## src/rtl/fetch_ctrl.sv

```systemverilog
// fetch_ctrl: instruction-fetch sequencer for the pipelined RISC-V core.
// Owns the fetch PC, drives the instruction-memory request handshake, applies
// decode stalls and execute redirects, and holds the IF/ID output register.
module fetch_ctrl #(
    parameter logic [31:0] RESET_VECTOR = 32'h0000_0000,
    parameter int unsigned BOOT_DELAY   = 2,
    parameter logic [31:0] NOP_INSTR    = 32'h0000_0013
) (
    input  logic        clk,
    input  logic        rst_n,
    input  logic        stall_d,
    input  logic        redirect_e,
    input  logic [31:0] redirect_target_e,
    output logic        imem_req,
    output logic [31:0] imem_addr,
    input  logic        imem_ready,
    input  logic [31:0] imem_rdata,
    output logic [31:0] instr_d,
    output logic [31:0] pc_d,
    output logic        valid_d,
    output logic [31:0] fetch_pc,
    output logic        fetch_fault,
    output logic [15:0] bubble_cnt
);

    localparam int unsigned XLEN  = 32;
    localparam int unsigned CNT_W = 4;
    localparam int unsigned BUB_W = 16;

    localparam logic [CNT_W-1:0] BOOT_INIT = CNT_W'(BOOT_DELAY);
    localparam logic [XLEN-1:0]  PC_STEP   = XLEN'(4);

    typedef enum logic [1:0] {
        ST_BOOT  = 2'd0,
        ST_RUN   = 2'd1,
        ST_FAULT = 2'd2
    } state_t;

    // A zero boot delay skips the idle window and fetches straight out of reset.
    localparam state_t ST_RESET = (BOOT_DELAY == 0) ? ST_RUN : ST_BOOT;

    state_t           r_state;
    logic [CNT_W-1:0] r_boot_cnt;
    logic [XLEN-1:0]  r_fetch_pc;
    logic [XLEN-1:0]  r_instr;
    logic [XLEN-1:0]  r_pc;
    logic             r_valid;
    logic             r_fault;
    logic [BUB_W-1:0] r_bubble_cnt;

    logic             w_misaligned;
    logic [XLEN-1:0]  w_pc_next;
    logic             w_bubble_sat;

    // Redirect alignment check, sequential PC increment (wraps modulo 2^32), counter saturation.
    assign w_misaligned = (redirect_target_e[1:0] != 2'b00);
    assign w_pc_next    = r_fetch_pc + PC_STEP;
    assign w_bubble_sat = &r_bubble_cnt;

    // Request is only issued while running and decode is not holding the pipe.
    assign imem_req  = (r_state == ST_RUN) && !stall_d;
    assign imem_addr = r_fetch_pc;

    assign instr_d     = r_instr;
    assign pc_d        = r_pc;
    assign valid_d     = r_valid;
    assign fetch_pc    = r_fetch_pc;
    assign fetch_fault = r_fault;
    assign bubble_cnt  = r_bubble_cnt;

    // Fetch sequencer: boot countdown, run-time priority (redirect > stall > data > wait), fault lock.
    always_ff @(posedge clk) begin
        if (!rst_n) begin
            r_state      <= ST_RESET;
            r_boot_cnt   <= BOOT_INIT;
            r_fetch_pc   <= RESET_VECTOR;
            r_instr      <= NOP_INSTR;
            r_pc         <= '0;
            r_valid      <= 1'b0;
            r_fault      <= 1'b0;
            r_bubble_cnt <= '0;
        end else begin
            case (r_state)
                ST_BOOT: begin
                    r_boot_cnt <= r_boot_cnt - CNT_W'(1);
                    if (r_boot_cnt == CNT_W'(1)) begin
                        r_state <= ST_RUN;
                    end
                end

                ST_RUN: begin
                    if (redirect_e) begin
                        // Any returned word is stale once a redirect lands.
                        r_fetch_pc <= redirect_target_e;
                        r_valid    <= 1'b0;
                        r_instr    <= NOP_INSTR;
                        if (w_misaligned) begin
                            r_state <= ST_FAULT;
                            r_fault <= 1'b1;
                        end
                    end else if (stall_d) begin
                        // Hold IF/ID and PC so no instruction is lost or duplicated.
                        r_fetch_pc <= r_fetch_pc;
                    end else if (imem_ready) begin
                        r_instr    <= imem_rdata;
                        r_pc       <= r_fetch_pc;
                        r_valid    <= 1'b1;
                        r_fetch_pc <= w_pc_next;
                    end else begin
                        // Memory wait: insert a bubble and keep the address on the bus.
                        r_valid <= 1'b0;
                        r_instr <= NOP_INSTR;
                        if (!w_bubble_sat) begin
                            r_bubble_cnt <= r_bubble_cnt + BUB_W'(1);
                        end
                    end
                end

                ST_FAULT: begin
                    r_valid <= 1'b0;
                    r_fault <= 1'b1;
                end

                default: begin
                    // Unreachable encoding: park in the fault state until reset.
                    r_state <= ST_FAULT;
                    r_valid <= 1'b0;
                    r_fault <= 1'b1;
                end
            endcase
        end
    end

endmodule

```

## config.mk

```make
export PLATFORM = ihp-sg13g2
export DESIGN_NAME = fetch_ctrl
export DESIGN_NICKNAME = d
export VERILOG_FILES = /design/src/rtl/fetch_ctrl.sv
export SDC_FILE = /design/constraint.sdc
export NUM_CORES = 1
export LEC_CHECK = 0
export BUFFER_PORTS_ARGS = -buffer_cell sg13g2_buf_2
export CORE_MARGIN = 17
export CORE_UTILIZATION = 47
export CTS_BUF_LIST = sg13g2_buf_16
export CTS_CLUSTER_DIAMETER = 80
export DETAILED_ROUTE_END_ITERATION = 8
export PLACE_DENSITY = 0.76
export SYNTH_ARGS = -nofsm -noshare
export SYNTH_HDL_FRONTEND = slang
export SYNTH_SLANG_ARGS = --single-unit
```

## constraint.sdc

```tcl
create_clock -name clk -period 1.17 [get_ports clk]
set_input_delay 0.234 -clock clk [delete_from_list [all_inputs] [get_ports clk]]
set_output_delay 0.234 -clock clk [all_outputs]
set_load 0.02 [all_outputs]
```

Yosys cells after proc, flatten, opt, wreduce, memory -nomap -nowiden. Index checks and enable logic that the tools add are counted.

Register bits after elaboration: 120. Latch bits: 0. Bits in writable memories: 0. Memory bits (read-only): 0. Input bits: 69. Output and inout bits: 147. Logic and storage cells: 55. Memories: 0.

Add/subtract/negate cells: 3. Multiply operators: 0. Divide/modulo/power cells: 0. $lt $le $gt $ge: 0. Equality and inequality tests: 8. Shifts and indexed selects: 0. Muxes and demuxes: 17. Bitwise operators: 6. Reduce and logical (&&, ||, !) cells: 13.

Operator list (count): $mux W32 (6); $add A32 B3 Y32 const B (1); $add A16 B1 Y16 const B (1); $reduce_and A16 Y1 (1); $reduce_and A4 Y1 (2); $mux W2 (3); $ne A2 B2 Y1 const B (3); $not A1 Y1 (6); $pmux W2 S3 (1); $reduce_and A3 Y1 (2); $mux W1 (5); $reduce_and A5 Y1 (1); $eq A4 B1 Y1 const B (1); $pmux W1 S2 (2); $reduce_and A2 Y1 (2); $reduce_bool A2 Y1 (2); $sub A4 B1 Y4 const B (1); $ne A3 B3 Y1 const B (1); $eq A2 B1 Y1 const B (1); $eq A2 B2 Y1 const B (1); $logic_not A2 Y1 (1); $ne A2 B1 Y1 const B (1); $logic_and A1 B1 Y1 (1); $logic_not A1 Y1 (1).

Depth between registers and ports, before layout. Gate-level depths: netlist of run 1.

Depth after elaboration: 4. Depth in mapped cells: 9.

Worst setup path after synthesis of run 1. Ideal clock, no wire load.

Path type: register -> register. Start point: register r_fetch_pc[4] (netlist: fetch_pc[4]). End point: register r_fetch_pc[18] (netlist: fetch_pc[18]). Arrival time: 1209 ps. Data required time: 1035 ps. Slack: -174 ps. Cell stages (with the launch flop): 9. Buffers on the path: 3. Path through: dfrbpq_1 > buf_8 > and4_1 > buf_8 > and4_1 > buf_8 > nand4_1 > and2_1 > nor4_2.

Cells in the longest elaborated chain, start to end: 4.

Ends and longest elaborated chain: from (decl) (RTL line 44) `logic [XLEN-1:0] r_fetch_pc;`; from (signal assigned) (RTL line 94) `r_fetch_pc <= redirect_target_e;`; from (signal assigned) (RTL line 103) `r_fetch_pc <= r_fetch_pc;`; from (signal assigned) (RTL line 108) `r_fetch_pc <= w_pc_next;`; $add A32 B3 Y32 (RTL line 57) `assign w_pc_next = r_fetch_pc + PC_STEP;`; $mux W32 (RTL line 104) `end else if (imem_ready) begin`; $mux W32 (RTL line 101) `end else if (stall_d) begin`; $mux W32 (RTL line 92) `if (redirect_e) begin`.

Every way passes these cells. The select of a mux whose other input is x is not followed. A chain may end at the register's enable or synchronous reset.

Worst setup path after layout of run 1.
Start point: register r_fetch_pc[5] (netlist: fetch_pc[5]). End point: register r_fetch_pc[21] (netlist: fetch_pc[21]).

The elaborated chain is that of the path after synthesis.

==> results_dict.tcl, run 1 <==
set metrics [dict create \
    rsz0062_at_grt "true" \
    yosys_register_bits 120 \
    status "finished, violations left" \
    max_freq_mhz 798 \
    drt_iter0_markers 421 \
    cp_max_fo 5 \
    postCtsHoldBufs 0 \
    fp-row-count 40 \
    arrival_ps 1410 \
    ant_nets 0 \
    grt_max_degree 17 \
    cts_max_level 5 \
    cts.sinks 120 \
    crit_path_start_kind "flip-flop" \
    highest_layer "Metal5" \
    relSlewSlack 0.905 \
    insertion_delay_ps 280 \
    p_leak_nw 521 \
    synth_cell_types 35 \
    netlist_area_um2 11300 \
    critPathSlowestCell "nor4_1" \
    r2r-end "fetch_pc[21]" \
    hpwlAfterDp_um 22000 \
    max-cap-violations 0 \
    netlist_instances 705 \
    placement.io_buffers 215 \
    setup_ws_ps -82.5 \
    synthMuxAreaShare 0.0128 \
    dr_total_vias 6343 \
    metal4_length_um 978 \
    tritoncts "built" \
    hold_path_depth 3 \
    firstDrtPassIters 4 \
    wirelength_metal2_um 15300 \
    regToRegStartpoint "fetch_pc[5]" \
    antenna_found_initial 0 \
    report.final.setup_viol 19 \
    max_stage_delay_ps 200 \
    grt-ovfl-total 0 \
    die_h_um 189 \
    finalCritPeriodShare 1.07 \
    grt_first_pass_wirelength_um 43100 \
    maxSlewViolCount 0 \
    cp_common_cell "buf_4" \
    io_pins 216 \
    critPathCaptureType "flip-flop" \
    required_ps 1330 \
    drive_above_1_share 0.304 \
    path_clk_slew_ps 20 \
    synth_comb_area_leader "simple AND/OR/NAND/NOR gates" \
    diodes 0 \
    n_tap_cell 0 \
    finalNonFillerCells 1185 \
    place_inst 1103 \
    start_util 0.484 \
    wirelength_um 28900 \
    holdPathEnd "fetch_pc[0]" \
    clockBufferDepth 3 \
    worstHoldPathType "input pin to flip-flop" \
    core_region_area_um2 23400 \
    grt_pass1_vias 6323 \
    ff2ff_setup_slack_ps -80 \
    worst_slew_pin_slew_ps 238 \
    fin_crit_ps 1250 \
    whs_ps 130 \
    hold_violations 0 \
    seq_area_frac_synth 0.519 \
    cts-root-buf "buf_16" \
    synth_compound_area_frac 0.158 \
    wire_per_inst_um 24.4 \
    gp_congestion 0.560 \
    skew_ps 6.85 \
    ys.warnings.count 1 \
    drc 0 \
    rr_worst_depth 7 \
    via_per_inst 5.35 \
    yosys.area_share.xor_xnor 0.00512 \
    layout.nets 1246 \
    fin_total_pwr_mw 14.7 \
    synth_simple_gate_area_share 0.222 \
    violations "max-fanout violations, negative setup slack" \
    synth_area_per_cell_um2 16.1 \
    die_x_um 189 \
    critPathKind "flip-flop to flip-flop" \
    cts_inserted_buffers 49 \
    syn_to_final_growth_pct 54.1 \
    vdd_drop_max_v 0.0267 \
    fp.dieArea_um2 35800 \
    cp_cell_sequence "and4_1, nand4_1, buf_4, buf_4, nor4_1, o21ai_1, a21oi_1" \
    fanout_violations 1 \
    metal3_length_um 12500 \
    p_per_area_nw_per_um2 841 \
    grt_usage 0.104 \
    hp-start "redirect_target_e[0]" \
]
==> metrics by stage <==
stage | util | setup WS, ps | setup TNS, ps | cell area, um2
after floorplan | - | -110 | -1210 | 12300
after global placement | 0.631 | -64.6 | -3240 | 14800
after detailed placement | 0.631 | -116 | -5590 | 14800
after CTS | 0.732 | -62.8 | -469 | 17200
after global routing | 0.745 | -184 | -2720 | 17500
final | 0.745 | -82.5 | -778 | 17500
==> layout make-up <==
class | count | area [um2]
fillers | 1031 | 5970
flip-flops and latches | 120 | 5890
multi-input cells | 479 | 4640
repair buffers | 395 | 3720
clock buffers | 49 | 2220
tie cells | 120 | 871
inverters | 12 | 65.3
clock inverters | 10 | 54.4
==> power breakdown <==
part | switching, mW | total, mW | internal [mW]
logic | 0.517 | 0.912 | 0.395
registers | 0.0496 | 5.76 | 5.71
clock network | 1.95 | 8.03 | 6.08
total | 2.52 | 14.7 | 12.2
==> synth_stat cells <==
library cell  instances  area [um2]
dfrbpq_1            120        5880
nand2_1              88         639
a21oi_1              76         689
buf_1                66         479
nor2_1               65         472
o21ai_1              48         435
a22oi_1              43         466
nor3_1               26         236
and2_1               18         163
buf_2                16         145
inv_1                12        65.3
nand3_1              12         109
nand4_1              12         131
nand2b_1             10        90.7
and3_1                9         114
a21o_1                8         102
mux2_1                8         145
nor4_1                8        87.1
or3_1                 8         102
and4_1                7         102
nor2b_1               7        63.5
buf_8                 6         142
a21oi_2               5        72.6
buf_4                 4        58.1
nand3b_1              4        50.8
xnor2_1               4        58.1
or2_1                 3        27.2
a221oi_1              2        29.0
nor4_2                2        43.5
or3_2                 2        29.0
or4_1                 2        29.0
buf_16                1        45.4
nand2b_2              1        14.5
nor3_2                1        16.3
tiehi                 1        7.26
==> registers in the layout, summed over array words and instances, names as in the netlist <==
name         cells
bubble_cnt      16
fetch_fault      1
fetch_pc        32
instr_d         32
pc_d            32
r_boot_cnt       4
r_state          2
valid_d          1
==> worst max path at each step <==
stage / start / endpoint / slack, ps / cells after the start
after floorplan: fetch_pc[2] / fetch_pc[30] / -110 / 8
after global placement: redirect_e / pc_d[5] / -60 / 8
after detailed placement: imem_ready / fetch_pc[22] / -120 / 8
after CTS: fetch_pc[4] / fetch_pc[24] / -60 / 7
after global routing: fetch_pc[2] / fetch_pc[21] / -180 / 7
final: fetch_pc[5] / fetch_pc[21] / -80 / 7
==> routing by layer <==
layer   vias up  track usage
Metal4        4            0
Metal3      164        0.163
Metal2     2818        0.266
Metal1     3357            -
Metal5        -            0
==> worst max-delay path, delay by kind of cell, from the launching register on <==
| family | cells | cell delay, ps |
|---|---|---|
| compound gates | 2 | 200 |
| flops | 1 | 180 |
| simple gates | 3 | 520 |
| buf+inv | 2 | 230 |
==> cell families (layout without fill, tap and decap cells) <==
logic type	after synthesis	in the layout
mux	8	8
compound gates	182	182
xor+xnor	4	4
other cells	1	120
buf+inv	105	466
flops	120	120
simple gates	285	285
==> layout by cell type (no fill, tap or decap), types with 4 or more instances in the layout <==
cell and count:
a21o_1 8, a21oi_1 72, a21oi_2 9, a22oi_1 43
and2_1 18, and3_1 9, and4_1 6, buf_1 121
buf_16 51, buf_2 244, buf_4 13, buf_8 15
dfrbpq_1 114, dfrbpq_2 6, inv_1 22, mux2_1 8
nand2_1 86, nand2b_1 10, nand3_1 12, nand3b_1 4
nand4_1 12, nor2_1 64, nor2b_1 6, nor3_1 19
nor3_2 8, nor4_1 5, nor4_2 5, o21ai_1 48
or3_1 8, tiehi 120, xnor2_1 4
==> repair_timing <==
| action | CTS | global route |
|---|---|---|
| pin swaps | 10 | 20 |
| setup buffers | 6 | 18 |
| endpoints found under the setup margin | 39 | 90 |
| cloned | 0 | 0 |
| resized for setup | 11 | 30 |
Note: power is estimated with default switching activity, not from simulation.
==> run 2: changes to the inputs <==
Settings changed: RECOVER_POWER set to 50.
==> run 2 against run 1 <==
Net effect:
- the flow still finishes with violations (max-fanout violations, negative setup slack)
- worst hold slack about the same
- highest routed layer unchanged
- cell count unchanged
- via count up 0.30%
- critical path type unchanged
- routed wire length barely moved
- critical path depth did not move
==> results_dict.tcl, run 2 (synthesized netlist as in run 1, its figures left out) <==
set metrics [dict create \
    rr_worst_depth 7 \
    cts_max_level 5 \
    setup_ws_ps -79.5 \
    grt_pass1_vias 6323 \
    p_per_area_nw_per_um2 850 \
    finalNonFillerCells 1185 \
    finalCritPeriodShare 1.07 \
    placement.io_buffers 215 \
    firstDrtPassIters 4 \
    fin_crit_ps 1250 \
    status "finished, violations left" \
    cts.sinks 120 \
    max-cap-violations 0 \
    hp-start "redirect_target_e[0]" \
    clockBufferDepth 3 \
    metal3_length_um 12600 \
    rsz0062_at_grt "true" \
    wirelength_metal2_um 15400 \
    holdPathEnd "fetch_pc[0]" \
    layout.nets 1246 \
    arrival_ps 1380 \
    vdd_drop_max_v 0.0421 \
    dr_total_vias 6362 \
    relSlewSlack 0.905 \
    grt_first_pass_wirelength_um 43100 \
    gp_congestion 0.560 \
    grt_usage 0.104 \
    nFillCells 1081 \
    cp_max_fo 5 \
    ant_nets 0 \
    violations "max-fanout violations, negative setup slack" \
    final_common_cell "buf_1" \
    cts_inserted_buffers 49 \
    critPathKind "flip-flop to flip-flop" \
    drive_above_1_share 0.215 \
    hold_path_depth 3 \
    maxSlewViolCount 0 \
    cts-root-buf "buf_16" \
    crit_path_start_kind "flip-flop" \
    fin_total_pwr_mw 14.7 \
    required_ps 1300 \
    fanout_violations 1 \
    ff2ff_setup_slack_ps -80 \
    regToRegStartpoint "fetch_pc[5]" \
    skew_ps 6.82 \
    hold_violations 0 \
    io_pins 216 \
    insertion_delay_ps 280 \
    start_util 0.484 \
    syn_to_final_growth_pct 52.4 \
    die_h_um 189 \
    p_leak_nw 517 \
    die_x_um 189 \
    antenna_found_initial 0 \
    place_inst 1103 \
    final_cell_mix "buf_1 (225), buf_2 (140), tiehi (120)" \
    worstHoldPathType "input pin to flip-flop" \
    wire_per_inst_um 24.4 \
    diodes 0 \
    report.final.setup_viol 19 \
    drt_iter0_markers 461 \
    worst_slew_pin_slew_ps 238 \
    r2r-end "fetch_pc[24]" \
    wirelength_um 28900 \
    via_per_inst 5.37 \
    tns_ps -847 \
    tritoncts "built" \
    grt-ovfl-total 0 \
    path_clk_slew_ps 20 \
    grt_max_degree 17 \
    metal4_length_um 822 \
    postCtsHoldBufs 0 \
    max_freq_mhz 800 \
    core_region_area_um2 23400 \
    hpwlAfterDp_um 22000 \
    fp-row-count 40 \
    n_tap_cell 0 \
    fp.dieArea_um2 35800 \
    drc 0 \
    critPathCaptureType "flip-flop" \
]
[run 2: per-layer routing]
metal,track usage,vias to the layer above,part of all wire
Metal2,0.266,2853,0.54
Metal1,-,3356,-
Metal4,0,2,0.028
Metal5,0,-,0.000035
Metal3,0.163,151,0.44
[run 2: area by class of cell]
class	instances	area, um2	area share
inverters	12	65.3	0.00378
clock inverters	10	54.4	0.00315
repair buffers	395	3540	0.205
multi-input cells	479	4640	0.269
flip-flops and latches	120	5890	0.341
tie cells	120	871	0.0504
clock buffers	49	2220	0.129
[run 2: worst max path at each step]
stage	startpoint	endpoint	slack, ps	cells after the start
after CTS	fetch_pc[4]	fetch_pc[24]	-60	7
after floorplan	fetch_pc[2]	fetch_pc[30]	-110	8
after global routing	fetch_pc[2]	fetch_pc[21]	-180	7
after global placement	redirect_e	pc_d[5]	-60	8
final	fetch_pc[5]	fetch_pc[24]	-80	7
after detailed placement	imem_ready	fetch_pc[22]	-120	8
[run 2: timing repair]
action / 4_1_cts / 5_1_grt
setup endpoints to repair: 39 / 90
pin swaps: 10 / 20
setup buffers: 6 / 18
resized for setup: 11 / 30
[run 2: worst max-delay path: stages, from the launching register on]
cell and delay (ps):
dfrbpq_2 180, and4_1 180, nand4_1 140, buf_4 140, buf_4 90, nor2_2 60, nand4_1 140, a221oi_1 180
[run 2: metrics by stage]
step           utilization  hold WS [ps]  setup slack (ps)  cell area, um2
2_1_floorplan            -           295              -110           12300
3_3_place_gp         0.631           284             -64.6           14800
3_5_place_dp         0.631           288              -116           14800
4_1_cts              0.732           114             -62.8           17200
5_1_grt              0.737           117              -184           17300
6_report             0.737           130             -79.5           17300
[run 2: power by group]
| group | internal, mW | switching (mW) | total [mW] |
|---|---|---|---|
| logic | 0.382 | 0.517 | 0.899 |
| clock network | 6.08 | 1.95 | 8.03 |
| registers | 5.71 | 0.0495 | 5.76 |
==> run 3: changes to the inputs <==
Settings changed: ABC_AREA set to 1, PLACE_DENSITY 0.76 to 0.77.
==> run 3 against run 2 <==
Net effect:
- the flow still finishes with violations (max-fanout violations, negative setup slack)
- die area down 5.8%
- clock skew up 0.83 ps
- core utilization up 7.8 points
- sequential share of layout area down 1.2 points
- maximum frequency down 45%
- via count up 6.6%
- synthesized cell count down 5.8%
- first-iteration DRC count up 9.1%
- sequential cell count unchanged
- highest routed layer unchanged
- register-to-register slack worse by 1000 ps
- worst setup slack worse by 1000 ps
- cell count up 5.3%
==> results_dict.tcl, run 3 <==
set metrics [dict create \
    drc 0 \
    synth_common_cells "dfrbpq_1 (120), a21oi_1 (83), buf_1 (71)" \
    gp_congestion 0.586 \
    required_ps 1320 \
    firstDrtPassIters 6 \
    metal3_length_um 14000 \
    netlist_instances 664 \
    seq_area_frac_synth 0.558 \
    cts.sinks 120 \
    fp-row-count 39 \
    ys.flop_type "dfrbpq_1" \
    dr_total_vias 6785 \
    cp_max_fo 4 \
    cts_inserted_buffers 49 \
    violations "max-fanout violations, negative setup slack" \
    critPathKind "flip-flop to flip-flop" \
    report.final.setup_viol 63 \
    n_tap_cell 0 \
    diodes 0 \
    max_freq_mhz 439 \
    antenna_found_initial 0 \
    place_area_um2 14300 \
    status "finished, violations left" \
    grt_first_pass_wirelength_um 49600 \
    drive_above_1_share 0.265 \
    path_clk_slew_ps 20 \
    fin_area_um2 17900 \
    drt_iter0_markers 503 \
    worstHoldPathType "input pin to flip-flop" \
    postLayoutCoreUtil 0.815 \
    max-cap-violations 0 \
    critPathCaptureType "flip-flop" \
    ant_nets 0 \
    synth.most_common_cell "dfrbpq_1" \
    p_per_area_nw_per_um2 855 \
    hold_violations 0 \
    layout.nets 1307 \
    yosys_register_bits 120 \
    grt_max_degree 17 \
    fin_crit_ps 2280 \
    maxSlewViolCount 0 \
    wirelength_um 33400 \
    die_h_um 184 \
    postCtsHoldBufs 0 \
    fanout_violations 1 \
    vdd_drop_max_v 0.0105 \
    via_per_inst 5.44 \
    cp_cell_sequence "nand2_2, nor3_2, nand4_1, buf_2, nor3_2, nand4_1, nor3_2, nand4_1, nor3_2, nand4_1, buf_2, nor2_2, nand2_2, nand2_1, nand3b_1, nand2b_2, a21oi_2" \
    final_cell_mix "buf_1 (302), buf_2 (138), tiehi (120)" \
    tritoncts "built" \
    p_leak_nw 430 \
    setup_ws_ps -1110 \
    wirelength_metal2_um 17000 \
    die_x_um 184 \
    rsz0062_at_grt "true" \
    start_util 0.479 \
    grt-ovfl-total 0 \
    grt_pass1_vias 6815 \
    metal4_length_um 2390 \
    synth_area_per_cell_um2 15.9 \
    synth_cell_types 30 \
    wire_per_inst_um 26.8 \
    critPathSlowestCell "dfrbpq_2" \
    yosysTopAreaCellShare 0.558 \
    arrival_ps 2430 \
    core_region_area_um2 22000 \
    tns_ps -32160 \
    insertion_delay_ps 280 \
    finalCritPeriodShare 1.95 \
    io_pins 216 \
    syn_to_final_growth_pct 70.2 \
    skew_ps 7.65 \
    yosysTopAreaCell "dfrbpq_1" \
    netlist_area_um2 10500 \
    ys.warnings.count 1 \
    worst_slew_pin_slew_ps 230 \
    relSlewSlack 0.908 \
    crit_path_start_kind "flip-flop" \
    clockBufferDepth 3 \
    nFillCells 812 \
    cts_max_level 5 \
    fp.dieArea_um2 33800 \
    max_stage_delay_ps 190 \
    hpwlAfterDp_um 20400 \
    synthTopCellsByArea "dfrbpq_1 (56%), a21oi_1 (7.1%), o21ai_1 (5.9%)" \
    final_common_cell "buf_1" \
    grt_usage 0.130 \
    placement.io_buffers 215 \
    whs_ps 132 \
    cts-root-buf "buf_16" \
]
run 3: cell count changes in the layout (fill, tap and decap cells not counted), moves of 18 or more:
cell,delta
buf_1,+77
inv_1,+40
nand2_1,-37
nor2_1,-24
nor2_2,+23
nor3_1,-18
o21ai_1,+20
run 3: what timing repair did:
item,CTS,global route
setup buffers,159,33
pin swaps,36,37
gates resized for setup,49,89
endpoints found under the setup margin,64,104
run 3: power by group:
| group | total, mW | internal [mW] | switching (mW) |
|---|---|---|---|
| clock | 8.18 | 6.09 | 2.09 |
| sequential | 5.92 | 5.82 | 0.0925 |
| combinational | 1.24 | 0.522 | 0.720 |
run 3: stage by stage:
step / instances / total power, mW / setup WS [ps]
floorplan: 783 / 6.54 / -1070
global placement: 1079 / 7.00 / -701
detailed placement: 1079 / 7.03 / -816
CTS: 1277 / 15.1 / -836
global route: 1248 / 15.7 / -1270
finish: 1248 / 15.3 / -1110
run 3: final cells by class:
cell class	instances	area, um2	share of cell area
Inverter	64	412	0.0230
Clock buffer	49	2220	0.124
Clock inverter	12	65.3	0.00364
Multi-Input combinational cell	406	4100	0.228
Timing Repair Buffer	477	4390	0.244
Sequential cell	120	5890	0.328
Tie cell	120	871	0.0485
run 3: metal layers:
layer / track usage / share of wire / up-vias
Metal1: - / - / 3341
Metal2: 0.331 / 0.51 / 3114
Metal3: 0.193 / 0.42 / 324
Metal4: 0.0121 / 0.071 / 6
Metal5: 0 / 0.0014 / -
run 3: kinds of logic after synthesis:
family	share of synthesized area
other	0.000688
buffers and inverters	0.0859
flip-flops	0.558
AND/OR/NAND/NOR	0.152
AO/OA/AOI/OAI	0.186
XOR/XNOR	0.0179
run 3: final timing paths:
path | depth (start not counted) | end | slack [ps] | from
worst min register to register | 2 | pc_d[11] | 280 | pc_d[11]
worst min-delay path | 3 | fetch_pc[0] | 130 | redirect_target_e[0]
worst max-delay path | 17 | fetch_pc[30] | -1110 | fetch_pc[3]
worst max register to register | 17 | fetch_pc[30] | -1110 | fetch_pc[3]
run 3: worst max-delay path, delay by kind of cell, from the launching register on:
kind,cells,cell delay [ps]
flops,1,190
buf+inv,2,250
compound gates,1,50
simple gates,14,1630
